===== config.mk =====
export PLATFORM = ihp-sg13g2
export DESIGN_NAME = star_sched_flat
export DESIGN_NICKNAME = d
export VERILOG_FILES = /design/src/rtl/star_sched_if.sv /design/src/rtl/star_sched.sv /design/src/flat_wrapper.sv
export SDC_FILE = /design/constraint.sdc
export NUM_CORES = 1
export LEC_CHECK = 0
export BUFFER_PORTS_ARGS = -buffer_cell sg13g2_buf_4
export CAP_MARGIN = 20
export CORE_MARGIN = 18
export CORE_UTILIZATION = 29
export DETAILED_ROUTE_END_ITERATION = 7
export HOLD_SLACK_MARGIN = 0.1
export PLACE_DENSITY = 0.55
export SLEW_MARGIN = 30
export SYNTH_ARGS = -nofsm -noshare
export SYNTH_HDL_FRONTEND = slang
export SYNTH_SLANG_ARGS = --single-unit

===== constraint.sdc =====
create_clock -name sys_clk -period 4.3 [get_ports sys_clk]
set_input_delay 0.86 -clock sys_clk [delete_from_list [all_inputs] [get_ports sys_clk]]
set_output_delay 0.86 -clock sys_clk [all_outputs]
set_load 0.02 [all_outputs]

===== src/rtl/star_sched_if.sv =====
// Star controller bus: position configuration writes and the renderer's
// random-access query port. The controller side uses the slave modport.
interface star_sched_if;
  logic       cfg_we;
  logic [3:0] cfg_idx;
  logic [9:0] cfg_x;
  logic [9:0] cfg_y;
  logic [3:0] rd_idx;
  logic [9:0] rd_x;
  logic [9:0] rd_y;
  logic       rd_en;

  modport master (
    output cfg_we, cfg_idx, cfg_x, cfg_y, rd_idx,
    input  rd_x, rd_y, rd_en
  );

  modport slave (
    input  cfg_we, cfg_idx, cfg_x, cfg_y, rd_idx,
    output rd_x, rd_y, rd_en
  );
endinterface


===== src/rtl/star_sched.sv =====
// star_sched: star-collectible controller. Holds world positions for
// NUM_STARS stars and time-shares a single character/star overlap comparator,
// sweeping one star per clock after each frame tick. Tracks the collected
// bitmap and count, and serves per-star screen position/visibility to the
// renderer through a combinational query port.
// Optional feature: define STAR_RESPAWN_EN to build a frame-tick counter that
// respawns all stars RESPAWN_FRAMES ticks after the last one is collected.
module star_sched #(
  parameter int NUM_STARS      = 8,
  parameter int STAR_SIZE      = 12,
  parameter int CHAR_SIZE      = 12,
  parameter int RESPAWN_FRAMES = 120
) (
  input  logic                 sys_clk,
  input  logic                 RST_N,
  input  logic [9:0]           char_X,
  input  logic [9:0]           char_Y,
  input  logic [9:0]           bg_pos,
  input  logic                 frame_tick,
  input  logic                 level_rst,
  star_sched_if.slave          bus,
  output logic [NUM_STARS-1:0] collected,
  output logic [4:0]           star_count,
  output logic                 collect_pulse,
  output logic [3:0]           collect_idx,
  output logic                 all_collected,
  output logic                 busy,
  output logic                 overrun
);

  typedef enum logic {IDLE, SCAN} state_t;

  state_t         state_q, state_d;
  logic [3:0]     idx_q, idx_d;
  logic           start_sweep;
  logic           eval_star;
  logic [9:0]     cx_q, cy_q;
  logic [9:0]     pos_x [NUM_STARS];
  logic [9:0]     pos_y [NUM_STARS];
  logic [9:0]     cur_x, cur_y;
  logic           cur_coll;
  logic [NUM_STARS-1:0] hit_mask;
  logic           overlap;
  logic           hit;
  logic           respawn_hit;

`ifdef STAR_RESPAWN_EN
  logic [15:0]    resp_cnt;

  // Respawn fires on the RESPAWN_FRAMES-th tick seen while every star is collected.
  assign respawn_hit = frame_tick && all_collected && !level_rst &&
                       (resp_cnt == 16'(RESPAWN_FRAMES - 1));

  // Count frame ticks while all stars are collected; restart whenever that ends.
  always_ff @(posedge sys_clk or negedge RST_N) begin
    if (!RST_N) begin
      resp_cnt <= '0;
    end else if (level_rst || !all_collected || respawn_hit) begin
      resp_cnt <= '0;
    end else if (frame_tick) begin
      resp_cnt <= resp_cnt + 16'd1;
    end
  end
`else
  assign respawn_hit = 1'b0;
`endif

  // FSM state, sweep index and latched character position.
  always_ff @(posedge sys_clk or negedge RST_N) begin
    if (!RST_N) begin
      state_q <= IDLE;
      idx_q   <= '0;
      cx_q    <= '0;
      cy_q    <= '0;
    end else begin
      state_q <= state_d;
      idx_q   <= idx_d;
      if (start_sweep) begin
        cx_q <= char_X;
        cy_q <= char_Y;
      end
    end
  end

  // Next-state logic; level_rst aborts the sweep and blocks any evaluation.
  always_comb begin
    state_d     = state_q;
    idx_d       = idx_q;
    start_sweep = 1'b0;
    eval_star   = 1'b0;
    if (level_rst) begin
      state_d = IDLE;
      idx_d   = '0;
    end else begin
      case (state_q)
        IDLE: begin
          if (frame_tick && !respawn_hit) begin
            state_d     = SCAN;
            idx_d       = '0;
            start_sweep = 1'b1;
          end
        end
        SCAN: begin
          eval_star = 1'b1;
          if (idx_q == 4'(NUM_STARS - 1)) begin
            state_d = IDLE;
            idx_d   = '0;
          end else begin
            idx_d = idx_q + 4'd1;
          end
        end
        default: state_d = IDLE;
      endcase
    end
  end

  // Select the star under evaluation for the shared comparator.
  always_comb begin
    cur_x    = '0;
    cur_y    = '0;
    cur_coll = 1'b0;
    hit_mask = '0;
    for (int i = 0; i < NUM_STARS; i++) begin
      if (idx_q == 4'(i)) begin
        cur_x       = pos_x[i];
        cur_y       = pos_y[i];
        cur_coll    = collected[i];
        hit_mask[i] = 1'b1;
      end
    end
  end

  // Box overlap in 11 bits so the size additions never wrap; touching counts.
  assign overlap = ({1'b0, cx_q} + 11'(CHAR_SIZE) >= {1'b0, cur_x}) &&
                   ({1'b0, cx_q} <= {1'b0, cur_x} + 11'(STAR_SIZE)) &&
                   ({1'b0, cy_q} + 11'(CHAR_SIZE) >= {1'b0, cur_y}) &&
                   ({1'b0, cy_q} <= {1'b0, cur_y} + 11'(STAR_SIZE));

  assign hit  = eval_star && overlap && !cur_coll;
  assign busy = (state_q == SCAN);

  // Star position table; writes beyond NUM_STARS match no entry and are dropped.
  always_ff @(posedge sys_clk or negedge RST_N) begin
    if (!RST_N) begin
      for (int i = 0; i < NUM_STARS; i++) begin
        pos_x[i] <= 10'(40 + 48 * i);
        pos_y[i] <= 10'd56;
      end
    end else if (bus.cfg_we) begin
      for (int i = 0; i < NUM_STARS; i++) begin
        if (bus.cfg_idx == 4'(i)) begin
          pos_x[i] <= bus.cfg_x;
          pos_y[i] <= bus.cfg_y;
        end
      end
    end
  end

  // Collection state; level_rst beats both respawn and a same-cycle hit.
  always_ff @(posedge sys_clk or negedge RST_N) begin
    if (!RST_N) begin
      collected     <= '0;
      star_count    <= '0;
      collect_pulse <= 1'b0;
      collect_idx   <= '0;
      all_collected <= 1'b0;
    end else if (level_rst) begin
      collected     <= '0;
      star_count    <= '0;
      collect_pulse <= 1'b0;
      all_collected <= 1'b0;
    end else if (respawn_hit) begin
      collected     <= '0;
      star_count    <= '0;
      collect_pulse <= 1'b0;
      all_collected <= 1'b0;
    end else begin
      collect_pulse <= hit;
      all_collected <= &collected;
      if (hit) begin
        collected   <= collected | hit_mask;
        star_count  <= star_count + 5'd1;
        collect_idx <= idx_q;
      end
    end
  end

  // Sticky flag for a frame tick that lands while a sweep is still running.
  always_ff @(posedge sys_clk or negedge RST_N) begin
    if (!RST_N) begin
      overrun <= 1'b0;
    end else if (frame_tick && state_q == SCAN) begin
      overrun <= 1'b1;
    end
  end

  // Render query: screen x wraps modulo 1024; out-of-range index reads as zero.
  always_comb begin
    bus.rd_x  = '0;
    bus.rd_y  = '0;
    bus.rd_en = 1'b0;
    for (int i = 0; i < NUM_STARS; i++) begin
      if (bus.rd_idx == 4'(i)) begin
        bus.rd_x  = pos_x[i] - bg_pos;
        bus.rd_y  = pos_y[i];
        bus.rd_en = !collected[i];
      end
    end
  end

endmodule


===== src/flat_wrapper.sv =====
// flat-port wrapper written by rule: the top's interface ports become plain ports
module star_sched_flat 
#(
  parameter int NUM_STARS      = 8,
  parameter int STAR_SIZE      = 12,
  parameter int CHAR_SIZE      = 12,
  parameter int RESPAWN_FRAMES = 120
)
  (sys_clk, RST_N, char_X, char_Y, bg_pos, frame_tick, level_rst, collected, star_count, collect_pulse, collect_idx, all_collected, busy, overrun, bus_cfg_we, bus_cfg_idx, bus_cfg_x, bus_cfg_y, bus_rd_idx, bus_rd_x, bus_rd_y, bus_rd_en);
  star_sched_if bus_i ();
  input  logic sys_clk;
  input  logic RST_N;
  input  logic [9:0] char_X;
  input  logic [9:0] char_Y;
  input  logic [9:0] bg_pos;
  input  logic frame_tick;
  input  logic level_rst;
  output logic [NUM_STARS-1:0] collected;
  output logic [4:0] star_count;
  output logic collect_pulse;
  output logic [3:0] collect_idx;
  output logic all_collected;
  output logic busy;
  output logic overrun;
  input wire logic [$bits(bus_i.cfg_we)-1:0] bus_cfg_we;
  input wire logic [$bits(bus_i.cfg_idx)-1:0] bus_cfg_idx;
  input wire logic [$bits(bus_i.cfg_x)-1:0] bus_cfg_x;
  input wire logic [$bits(bus_i.cfg_y)-1:0] bus_cfg_y;
  input wire logic [$bits(bus_i.rd_idx)-1:0] bus_rd_idx;
  output wire logic [$bits(bus_i.rd_x)-1:0] bus_rd_x;
  output wire logic [$bits(bus_i.rd_y)-1:0] bus_rd_y;
  output wire logic [$bits(bus_i.rd_en)-1:0] bus_rd_en;
  assign bus_i.cfg_we = bus_cfg_we;
  assign bus_i.cfg_idx = bus_cfg_idx;
  assign bus_i.cfg_x = bus_cfg_x;
  assign bus_i.cfg_y = bus_cfg_y;
  assign bus_i.rd_idx = bus_rd_idx;
  assign bus_rd_x = bus_i.rd_x;
  assign bus_rd_y = bus_i.rd_y;
  assign bus_rd_en = bus_i.rd_en;
  star_sched #(.NUM_STARS(NUM_STARS), .STAR_SIZE(STAR_SIZE), .CHAR_SIZE(CHAR_SIZE), .RESPAWN_FRAMES(RESPAWN_FRAMES)) u_core (.sys_clk(sys_clk), .RST_N(RST_N), .char_X(char_X), .char_Y(char_Y), .bg_pos(bg_pos), .frame_tick(frame_tick), .level_rst(level_rst), .bus(bus_i), .collected(collected), .star_count(star_count), .collect_pulse(collect_pulse), .collect_idx(collect_idx), .all_collected(all_collected), .busy(busy), .overrun(overrun));
endmodule

After elaboration in Yosys (flattened, before gate mapping)
Index checks and enable logic that the tools add are counted.
- input bits: 63
- flip-flop bits (word level): 205
- output and inout port bits: 42
- muxes and demuxes: 74
- magnitude comparators: 4
- bitwise operators: 3
- add/subtract/negate cells: 14
- equal/unequal tests: 22
- reduce and logical (&&, ||, !) cells: 29
- operator list (operator ; number):
    $mux 10 ; 32
    $sub 10x10->10 ; 8
    $eq 4x3->1 const B ; 12
    $add 10x4->11 const B ; 4
    $mux 1 ; 33
    $eq 4x2->1 const B ; 6
    $ge 11x10->1 ; 2
    $le 10x11->1 ; 2
    $reduce_and 2->1 ; 9
    $mux 8 ; 2
    $eq 4x1->1 const B ; 3
    $logic_not 4->1 ; 3
    $mux 4 ; 3
    $mux 5 ; 2
    $logic_not 1->1 ; 9
    $or 8x8->8 ; 1
    $pmux 4 s2 ; 1
    $reduce_and 8->1 ; 1
    $logic_and 1x1->1 ; 6
    $add 5x1->5 const B ; 1
    $add 4x1->4 const B ; 1
    $ne 3x3->1 const B ; 1
    $not 1->1 ; 2
    $pmux 1 s2 ; 1
    $reduce_bool 2->1 ; 1

Logic depth before layout (Yosys ltp)
Gate-level depths: netlist of run 1.
- word-level depth: 18
- depth in mapped cells: 20
- gate-level depth less buffers: 11

Least setup slack after synthesis of run 1
Ideal clock, no wire load.
- path type: in2out
- start: in bg_pos[0]
- end: out bus_rd_x[9]
- setup slack: 0.779 ns
- required time: 3.440 ns
- stages on the path: 16
- path buffers: 5
- data arrival time: 2.661 ns
- cells stage by stage: buf_1 -> nor2b_1 -> buf_1 -> a221oi_1 -> and4_1 -> buf_1 -> o21ai_1 -> a221oi_1 -> buf_1 -> a221oi_1 -> nand3b_1 -> buf_1 -> nor4_1 -> nor4_1 -> and4_1 -> nand4_1
- cells in the longest elaborated chain, start to end: 9
- elaborated cells between the ends (all ways): 16
- classes of those cells: add/sub (8); mux (8)
- ends and longest elaborated chain (what ; RTL line ; RTL):
    start, declared ; flat_wrapper.sv:15 ; input logic [9:0] bg_pos;
    $sub 10x10->10 ; star_sched.sv:204 ; bus.rd_x = pos_x[i] - bg_pos;
    $mux 10 (7 in a row) ; star_sched.sv:203 ; if (bus.rd_idx == 4'(i)) begin
    $mux 10 * ; star_sched.sv:203 ;
    end, declared ; flat_wrapper.sv:30 ; output wire logic [$bits(bus_i.rd_x)-1:0] bus_rd_x;
Every way passes the cells marked *; elsewhere a longest branch is shown, timed or not.

Worst setup path in the final report of run 1
- start: in bg_pos[1]
- end: out bus_rd_x[9]
The elaborated chain is that of the path after synthesis.

==> results of run 1 <==
-- metrics by stage --
stage	cells	hold WS (ps)	setup WS, ps	power, µW	area, µm²
final	2008	287	428	6700	30300
after global routing	2008	304	231	6980	30300
after CTS	2008	290	460	6700	30300
after detailed placement	1974	284	476	4950	28800
after global placement	1974	279	481	4920	28800
after floorplan	1978	268	779	4520	28500
-- power by group --
| part | internal, µW | switching [µW] | total (µW) |
|---|---|---|---|
| Combinational | 738 | 857 | 1600 |
| Clock | 1130 | 615 | 1750 |
| Sequential | 3050 | 299 | 3350 |
| Total | 4920 | 1770 | 6700 |
-- state kept, by name (all words and copies together), names as in the netlist --
register	flops
u_core.collect_pulse	1
u_core.star_count	5
u_core.busy	1
u_core.cx_q	10
u_core.all_collected	1
u_core.idx_q	4
u_core.pos_y	80
u_core.pos_x	80
u_core.overrun	1
u_core.collected	8
u_core.collect_idx	4
u_core.cy_q	10
-- layout make-up --
class	instances	area (µm²)	area share (%)
sequential	205	10000	33.1
timing repair buffer	278	2770	9.15
multi-input combinational	1425	15600	51.5
inverter	66	363	1.20
clock buffer	34	1520	5.02
-- metal layers --
metal,share of wire [%],track usage [%],routed length (µm)
Metal2,46,18.2,36100
Metal3,48,14.0,37300
Metal4,5.6,0.689,4340
Metal5,0.062,0,48
-- worst reg2reg max path: cells and delay by family, from the launching register on --
family                 cells  stage delay (ps)
DFF                        1              290
and+or+nand+nor            7             1830
buffers and inverters      3              690
AOI/OAI and AO/OA          4              750
-- placed cells by master, fill, tap and decap left out --
master    count
a21o_1       36
a21oi_1      80
a221oi_1     51
a22oi_1     102
and2_1       35
and3_1       11
and4_1       10
buf_1       173
buf_16       33
buf_2         1
buf_4       104
buf_8         1
dfrbpq_1    205
inv_1        64
inv_2         2
mux2_1      149
mux4_1        5
nand2_1     156
nand2b_1     68
nand3_1      55
nand3b_1     12
nand4_1      41
nor2_1      121
nor2_2        2
nor2b_1      65
nor2b_2       2
nor3_1       54
nor3_2        2
nor4_1       24
nor4_2        1
o21ai_1     169
or2_1        23
or3_1        10
or4_1         8
xnor2_1      98
xor2_1       35
-- worst paths after layout --
kind	end	slack, ps	depth (start not counted)
min in group asynchronous	u_core.pos_x[79]	1050	2
max in group asynchronous	u_core.cx_q[9]	2510	5
max reg2reg	u_core.collected[3]	620	14
max	bus_rd_x[9]	430	14
min reg2reg	u_core.overrun	290	1
min	u_core.overrun	290	1
-- cells by family after synthesis --
| logic type | after synthesis | synth area share [%] |
|---|---|---|
| AO/OA/AOI/OAI | 438 | 16.0 |
| XOR/XNOR | 133 | 6.77 |
| buffers and inverters | 348 | 10.0 |
| flip-flops | 205 | 35.2 |
| multiplexers | 154 | 10.2 |
| AND/OR/NAND/NOR | 700 | 21.8 |
==> reports/metrics.cfg, run 1 <==
[logic_synthesis]
yosysSeqAreaShare_pct = 35.2
syn-cell-area_um2 = 28500
yosysWarnings = 1
synth_flop_cell = dfrbpq_1
ys_ff_latch = 205
syn_area_per_cell_um2 = 14.4
ys_types = 36
synth_area_leaders = dfrbpq_1 (35%), mux2_1 (9.5%), buf_1 (6.1%)
synth_top_area_share_pct = 35.2
synthCells = 1978
synth_top_cell_by_area = dfrbpq_1
synth_most_common_cell = buf_1
syn_nets = 2041
synth_common_cells = buf_1 (239), dfrbpq_1 (205), o21ai_1 (169)

[worst_setup_path]
startpoint_type = input pin
cp_common_cell = o21ai_1
reg2reg_from = u_core.idx_q[0]
cp.buffers_inverters = 3
cpMaxStageDelayCell = o21ai_1
cp_slowest_stage_delay_ps = 280
crit_chain = buf_4 > buf_1 > nor2b_1 > o21ai_1 > a21o_1 > o21ai_1 > nand3_1 > o21ai_1 > a221oi_1 > o21ai_1 > and3_1 > nand3b_1 > nand4_1 > buf_4
crit_start = bg_pos[1]
arrival_ps = 3010
crit_family = compound AO/OA/AOI/OAI gates
crit_path_end_kind = primary output
cp.required_ps = 3440
worstSetupPathType = input pin to primary output
crit_fanout = 8

[sta]
report.final.slew_viol_count = 0
drv_fanout = 0
max_freq_ghz = 0.258
max-slew-margin-rel_pct = 67.5
fin_setup_tns_ps = 0
rsz0062_at_grt = no
skew_ps = 14.1
period_minus_slack_ps = 3870
fin_crit_sh_pct = 90.1
final-hold-violation-count = 0
worstMarginPinSlew_ps = 814
setup_viol_count_final = 0

[routing]
drt-total-wl_um = 77900
vias = 14569
drt_iter0_drc = 892
drc = 0
via_per_inst = 7.26
wl_per_cell_um = 38.8
drtPass1Iterations = 5
ant_nets = 0

[finish]
nNetsFinal = 2070
diodes = 0
fill_cells = 6436
drive_gt1_share_pct = 7.37
final_util_pct = 31.2
area_delta_synth_final_pct = 6.33

[clocking]
htreeDepth = 2
clkLatencyLatePin_ps = 270
root_buffer = buf_16
cts_resized = 0
cts_tree = done
holdBufCountCts = 0
cts_setup_buffers = 0
cts.sinks = 205
cts_buffers = 31
cts_buffer_depth = 3
clk_pin_slew_ps = 20

[run_status]
status = completed

[place]
dp_hpwl_um = 62400
io_buffers = 104
finalWeightedCongestion = 0.499

[global_route]
grt_usage_pct = 8.12
grt_max_degree = 9
grt_antenna_before_repair = 0
grt_pass1_vias = 14391
overflow = 0
grt_pass1_wl_um = 113000

[power]
p_leak_uw = 4.33
irDropWorstVdd_mv = 3.56
p_per_area_nw_per_um2 = 221

[min_path]
hold_path_class = flip-flop to flip-flop
holdCritStartpoint = u_core.overrun

[run]
drv_cap = 0

[die]
rows = 82
taps = 0
die_area_um2 = 122000
core_area_um2 = 97000
io_pins = 105
die_w_um = 350
initial_core_util_pct = 29.4
die_y_um = 350

No activity file was read; power rests on OpenSTA's default activity.
==> run 2, diff against run 1 <==
- clock period: 4.3 -> 4 ns (I/O delays scaled with it)
==> reports/metrics.cfg, run 2 (same netlist as run 1, synthesis figures left out) <==
[run_status]
status = completed

[clocking]
htreeDepth = 2
cts_setup_buffers = 0
holdBufCountCts = 0
root_buffer = buf_16
clk_pin_slew_ps = 20
cts.sinks = 205
clkLatencyLatePin_ps = 270
cts_tree = done
cts_resized = 0
cts_buffer_depth = 3
cts_buffers = 31

[routing]
wl_per_cell_um = 38.6
drt-total-wl_um = 77900
drc = 0
via_per_inst = 7.25
vias = 14609
drt_iter0_drc = 963
ant_nets = 0
drtPass1Iterations = 5

[sta]
drv_fanout = 0
max-slew-margin-rel_pct = 70.6
fin_crit_sh_pct = 92.3
max_freq_ghz = 0.271
period_minus_slack_ps = 3690
skew_ps = 15.4
rsz0062_at_grt = no
finalWorstSetupSlack_ps = 309
worstMarginPinSlew_ps = 738
hold_ws_ps = 285
setup_viol_count_final = 0
final-hold-violation-count = 0
report.final.slew_viol_count = 0
fin_setup_tns_ps = 0

[finish]
fin_area_um2 = 30400
drive_gt1_share_pct = 7.74
diodes = 0
final_common_cell = dfrbpq_1
nNetsFinal = 2078
most-common-layout-cells = dfrbpq_1 (205), buf_1 (173), o21ai_1 (169)
reg_top3 = u_core.pos_x x80, u_core.pos_y x80
area_delta_synth_final_pct = 6.58

[worst_setup_path]
crit_chain = buf_4 > buf_1 > buf_1 > nor2b_1 > o21ai_1 > and4_1 > o21ai_1 > a221oi_1 > nor3_1 > buf_1 > a221oi_1 > nor3_1 > xnor2_1 > a22oi_1 > nand4_1 > buf_4
crit_fanout = 8
cp.required_ps = 3200
cp_common_cell = buf_1
crit_path_end_kind = primary output
cp_slowest_stage_delay_ps = 190
cpMaxStageDelayCell = nand4_1
worstSetupPathType = input pin to primary output
startpoint_type = input pin
arrival_ps = 2890

[global_route]
grt_pass1_wl_um = 113000
grt-busiest-layer = Metal2
grt_pass1_vias = 14308
grt_usage_pct = 8.13
grt_antenna_before_repair = 0
grtUsagemetal2_pct = 18.5
grt_max_degree = 9
grt.metal3_usage_pct = 14.1
metal4_usage_pct = 0.186
overflow = 0

[power]
irDropWorstVdd_mv = 2.41
p_leak_uw = 4.32
totalPowerFinal_uw = 7220
p_per_area_nw_per_um2 = 237

[place]
dp_hpwl_um = 62200
place_area_um2 = 28900
finalWeightedCongestion = 0.489
io_buffers = 104
post-place-ws_ps = 304

[die]
die_w_um = 350
initial_core_util_pct = 29.4
rows = 82
core_area_um2 = 97000
io_pins = 105
die_y_um = 350
taps = 0
die_area_um2 = 122000

[min_path]
hold_path_class = flip-flop to flip-flop

[run]
drv_cap = 0

==> run 2: changes by cell type in the layout (fill, tap and decap cells not counted), sizes merged <==
cell | before | now
buf | 312 | 320
==> run 2: per-layer routing <==
metal / wire (µm) / vias up
Metal5: 184 / -
Metal1: - / 7053
Metal3: 37300 / 579
Metal4: 3530 / 14
Metal2: 36900 / 6963
==> run 2: final timing paths <==
| check | from | to | slack [ps] | cells after the start |
|---|---|---|---|---|
| min reg2reg | u_core.overrun | u_core.overrun | 290 | 1 |
| max reg2reg | u_core.idx_q[0] | u_core.collected[1] | 500 | 15 |
| min in group asynchronous | RST_N | u_core.pos_y[35] | 770 | 1 |
| max in group asynchronous | RST_N | u_core.cy_q[6] | 2290 | 5 |
| max | bg_pos[1] | bus_rd_x[9] | 310 | 16 |
| min | u_core.overrun | u_core.overrun | 290 | 1 |
==> run 2: power breakdown <==
group / switching (µW) / internal [µW] / total, µW
Sequential: 322 / 3280 / 3600
Combinational: 925 / 798 / 1720
Clock: 666 / 1220 / 1890
==> run 2: final cells by class <==
cell class / instances / area (µm²)
clock buffers: 34 / 1520
fillers: 6434 / 66600
inverters: 66 / 363
multi-input cells: 1425 / 15600
flip-flops and latches: 205 / 10000
repair buffers: 286 / 2850
==> run 2: worst max-delay path: cells and delay by family <==
| kind | cells | cell delay (ps) |
|---|---|---|
| xor+xnor | 1 | 100 |
| buf+inv | 5 | 670 |
| simple gates | 5 | 780 |
| compound gates | 5 | 550 |
==> run 2: through the flow <==
stage	util [%]	std cells
6_report	31.3	2016
5_1_grt	31.3	2016
4_1_cts	31.3	2016
3_5_place_dp	29.8	1982
3_3_place_gp	29.8	1982
2_1_floorplan	-	1978
==> run 3, diff against run 2 <==
==> constraint.sdc (replaced) <==
create_clock -name sys_clk -period 4 [get_ports sys_clk]
set_input_delay 0.8 -clock sys_clk [delete_from_list [all_inputs] [get_ports sys_clk]]
set_output_delay 0.8 -clock sys_clk [all_outputs]
set_load 0.1 [all_outputs]
==> reports/metrics.cfg, run 3 (same netlist as run 1, synthesis figures left out) <==
[run_status]
status = completed

[sta]
worstMarginPinSlew_ps = 865
drv_fanout = 0
period_minus_slack_ps = 3760
setup_viol_count_final = 0
max-slew-margin-rel_pct = 65.5
fin_crit_sh_pct = 93.9
report.final.slew_viol_count = 0
skew_ps = 8.31
hold_ws_ps = 285
rsz0062_at_grt = no
max_freq_ghz = 0.266
final-hold-violation-count = 0
fin_setup_tns_ps = 0

[routing]
drt-total-wl_um = 78000
wl_metal3_um = 36700
drt_iter0_drc = 1003
topRoutingLayerUsed = Metal5
drc = 0
wl_metal4_um = 3600
wl_per_cell_um = 38.9
via_per_inst = 7.23
ant_nets = 0
metal2_length_um = 37700
drtPass1Iterations = 5
vias = 14510

[place]
finalWeightedCongestion = 0.502
placed_cells = 1972
dp_hpwl_um = 61900
io_buffers = 104

[global_route]
grt_pass1_wl_um = 114000
grt_pass1_vias = 14482
grt_antenna_before_repair = 0
overflow = 0
grt_usage_pct = 8.15
grt_max_degree = 9

[finish]
ff_latch_area_um2 = 10000
multi_input_area_um2 = 15600
final_common_cell = dfrbpq_1
area_delta_synth_final_pct = 6.33
diodes = 0
drive_gt1_share_pct = 7.83
most-common-layout-cells = dfrbpq_1 (205), o21ai_1 (169), buf_1 (162)
nNetsFinal = 2068
fill_cells = 6484
stdcell_count = 2006
reg_top3 = u_core.pos_x x80, u_core.pos_y x80

[clocking]
cts_setup_buffers = 0
cts_tree = done
root_buffer = buf_16
cts.sinks = 205
cts_buffers = 31
clk_pin_slew_ps = 20
cts_buffer_depth = 3
cts_resized = 0
htreeDepth = 2
clkLatencyLatePin_ps = 270
holdBufCountCts = 0

[die]
io_pins = 105
rows = 82
taps = 0
die_area_um2 = 122000
core_area_um2 = 97000
die_w_um = 350
initial_core_util_pct = 29.4
die_y_um = 350

[worst_setup_path]
worstSetupPathType = input pin to primary output
cp.required_ps = 3200
startpoint_type = input pin
crit_fanout = 8
arrival_ps = 2960
ff2ff_setup_slack_ps = 340
crit_path_end_kind = primary output

[power]
swShare_pct = 27.9
p_comb_share_pct = 25.3
clockPowerShare_pct = 25.7
intPower_uw = 5300
p_per_area_nw_per_um2 = 242
power_frac_seq_pct = 49.0
irDropWorstVdd_mv = 5.12
power.switching_uw = 2050
totalPowerFinal_uw = 7350
p_leak_uw = 4.32

[run]
drv_cap = 0

[min_path]
hold_path_class = flip-flop to flip-flop

==> run 3: path summary, 6_finish.rpt <==
kind,from,to,cells after the start
worst max-delay path,bg_pos[2],bus_rd_x[9],16
min in group asynchronous,RST_N,u_core.pos_y[64],2
max in group asynchronous,RST_N,u_core.pos_y[37],5
worst min register to register,u_core.overrun,u_core.overrun,1
worst min-delay path,u_core.overrun,u_core.overrun,1
worst max register to register,u_core.idx_q[0],u_core.collected[5],13
==> run 3: stage by stage <==
| stage | cell area [µm²] | worst slack [ps] | utilization, % |
|---|---|---|---|
| 2_1_floorplan | 28500 | 31.7 | - |
| 3_3_place_gp | 28800 | 205 | 29.7 |
| 3_5_place_dp | 28800 | 221 | 29.7 |
| 4_1_cts | 30300 | 210 | 31.3 |
| 5_1_grt | 30300 | 20.3 | 31.3 |
| 6_report | 30300 | 245 | 31.3 |
==> run 3: area by class of cell <==
cell class / count / area share, %
Multi-Input combinational cell: 1425 / 51.5
Sequential cell: 205 / 33.1
Timing Repair Buffer: 276 / 9.16
Clock buffer: 34 / 5.02
Inverter: 66 / 1.20
==> run 3: power groups by stage <==
stage / Combinational, µW / Sequential [µW] / Clock [µW]
global route: 2030 / 3650 / 1970
CTS: 1850 / 3600 / 1890
finish: 1860 / 3600 / 1890
global placement: 1820 / 3610 / 0
detailed placement: 1840 / 3620 / 0
floorplan: 1570 / 3420 / 0
==> run 3: metal layers <==
layer   global-route usage [%]  vias to the layer above
Metal2                    19.2                     7006
Metal1                       -                     7022
Metal4                   0.148                        6
Metal3                    13.8                      476
Metal5                       0                        -
==> run 3: critical path: stages <==
cell     delay [ps]
buf_4            80
buf_2           120
buf_1           160
buf_1           200
nor2b_1          90
a21oi_1         100
nand2_1          70
a21o_1          170
nand4_1          70
nand3_1          90
or2_1           190
and3_1          100
nor4_1          150
and4_1          200
nand4_1         160
buf_4           200
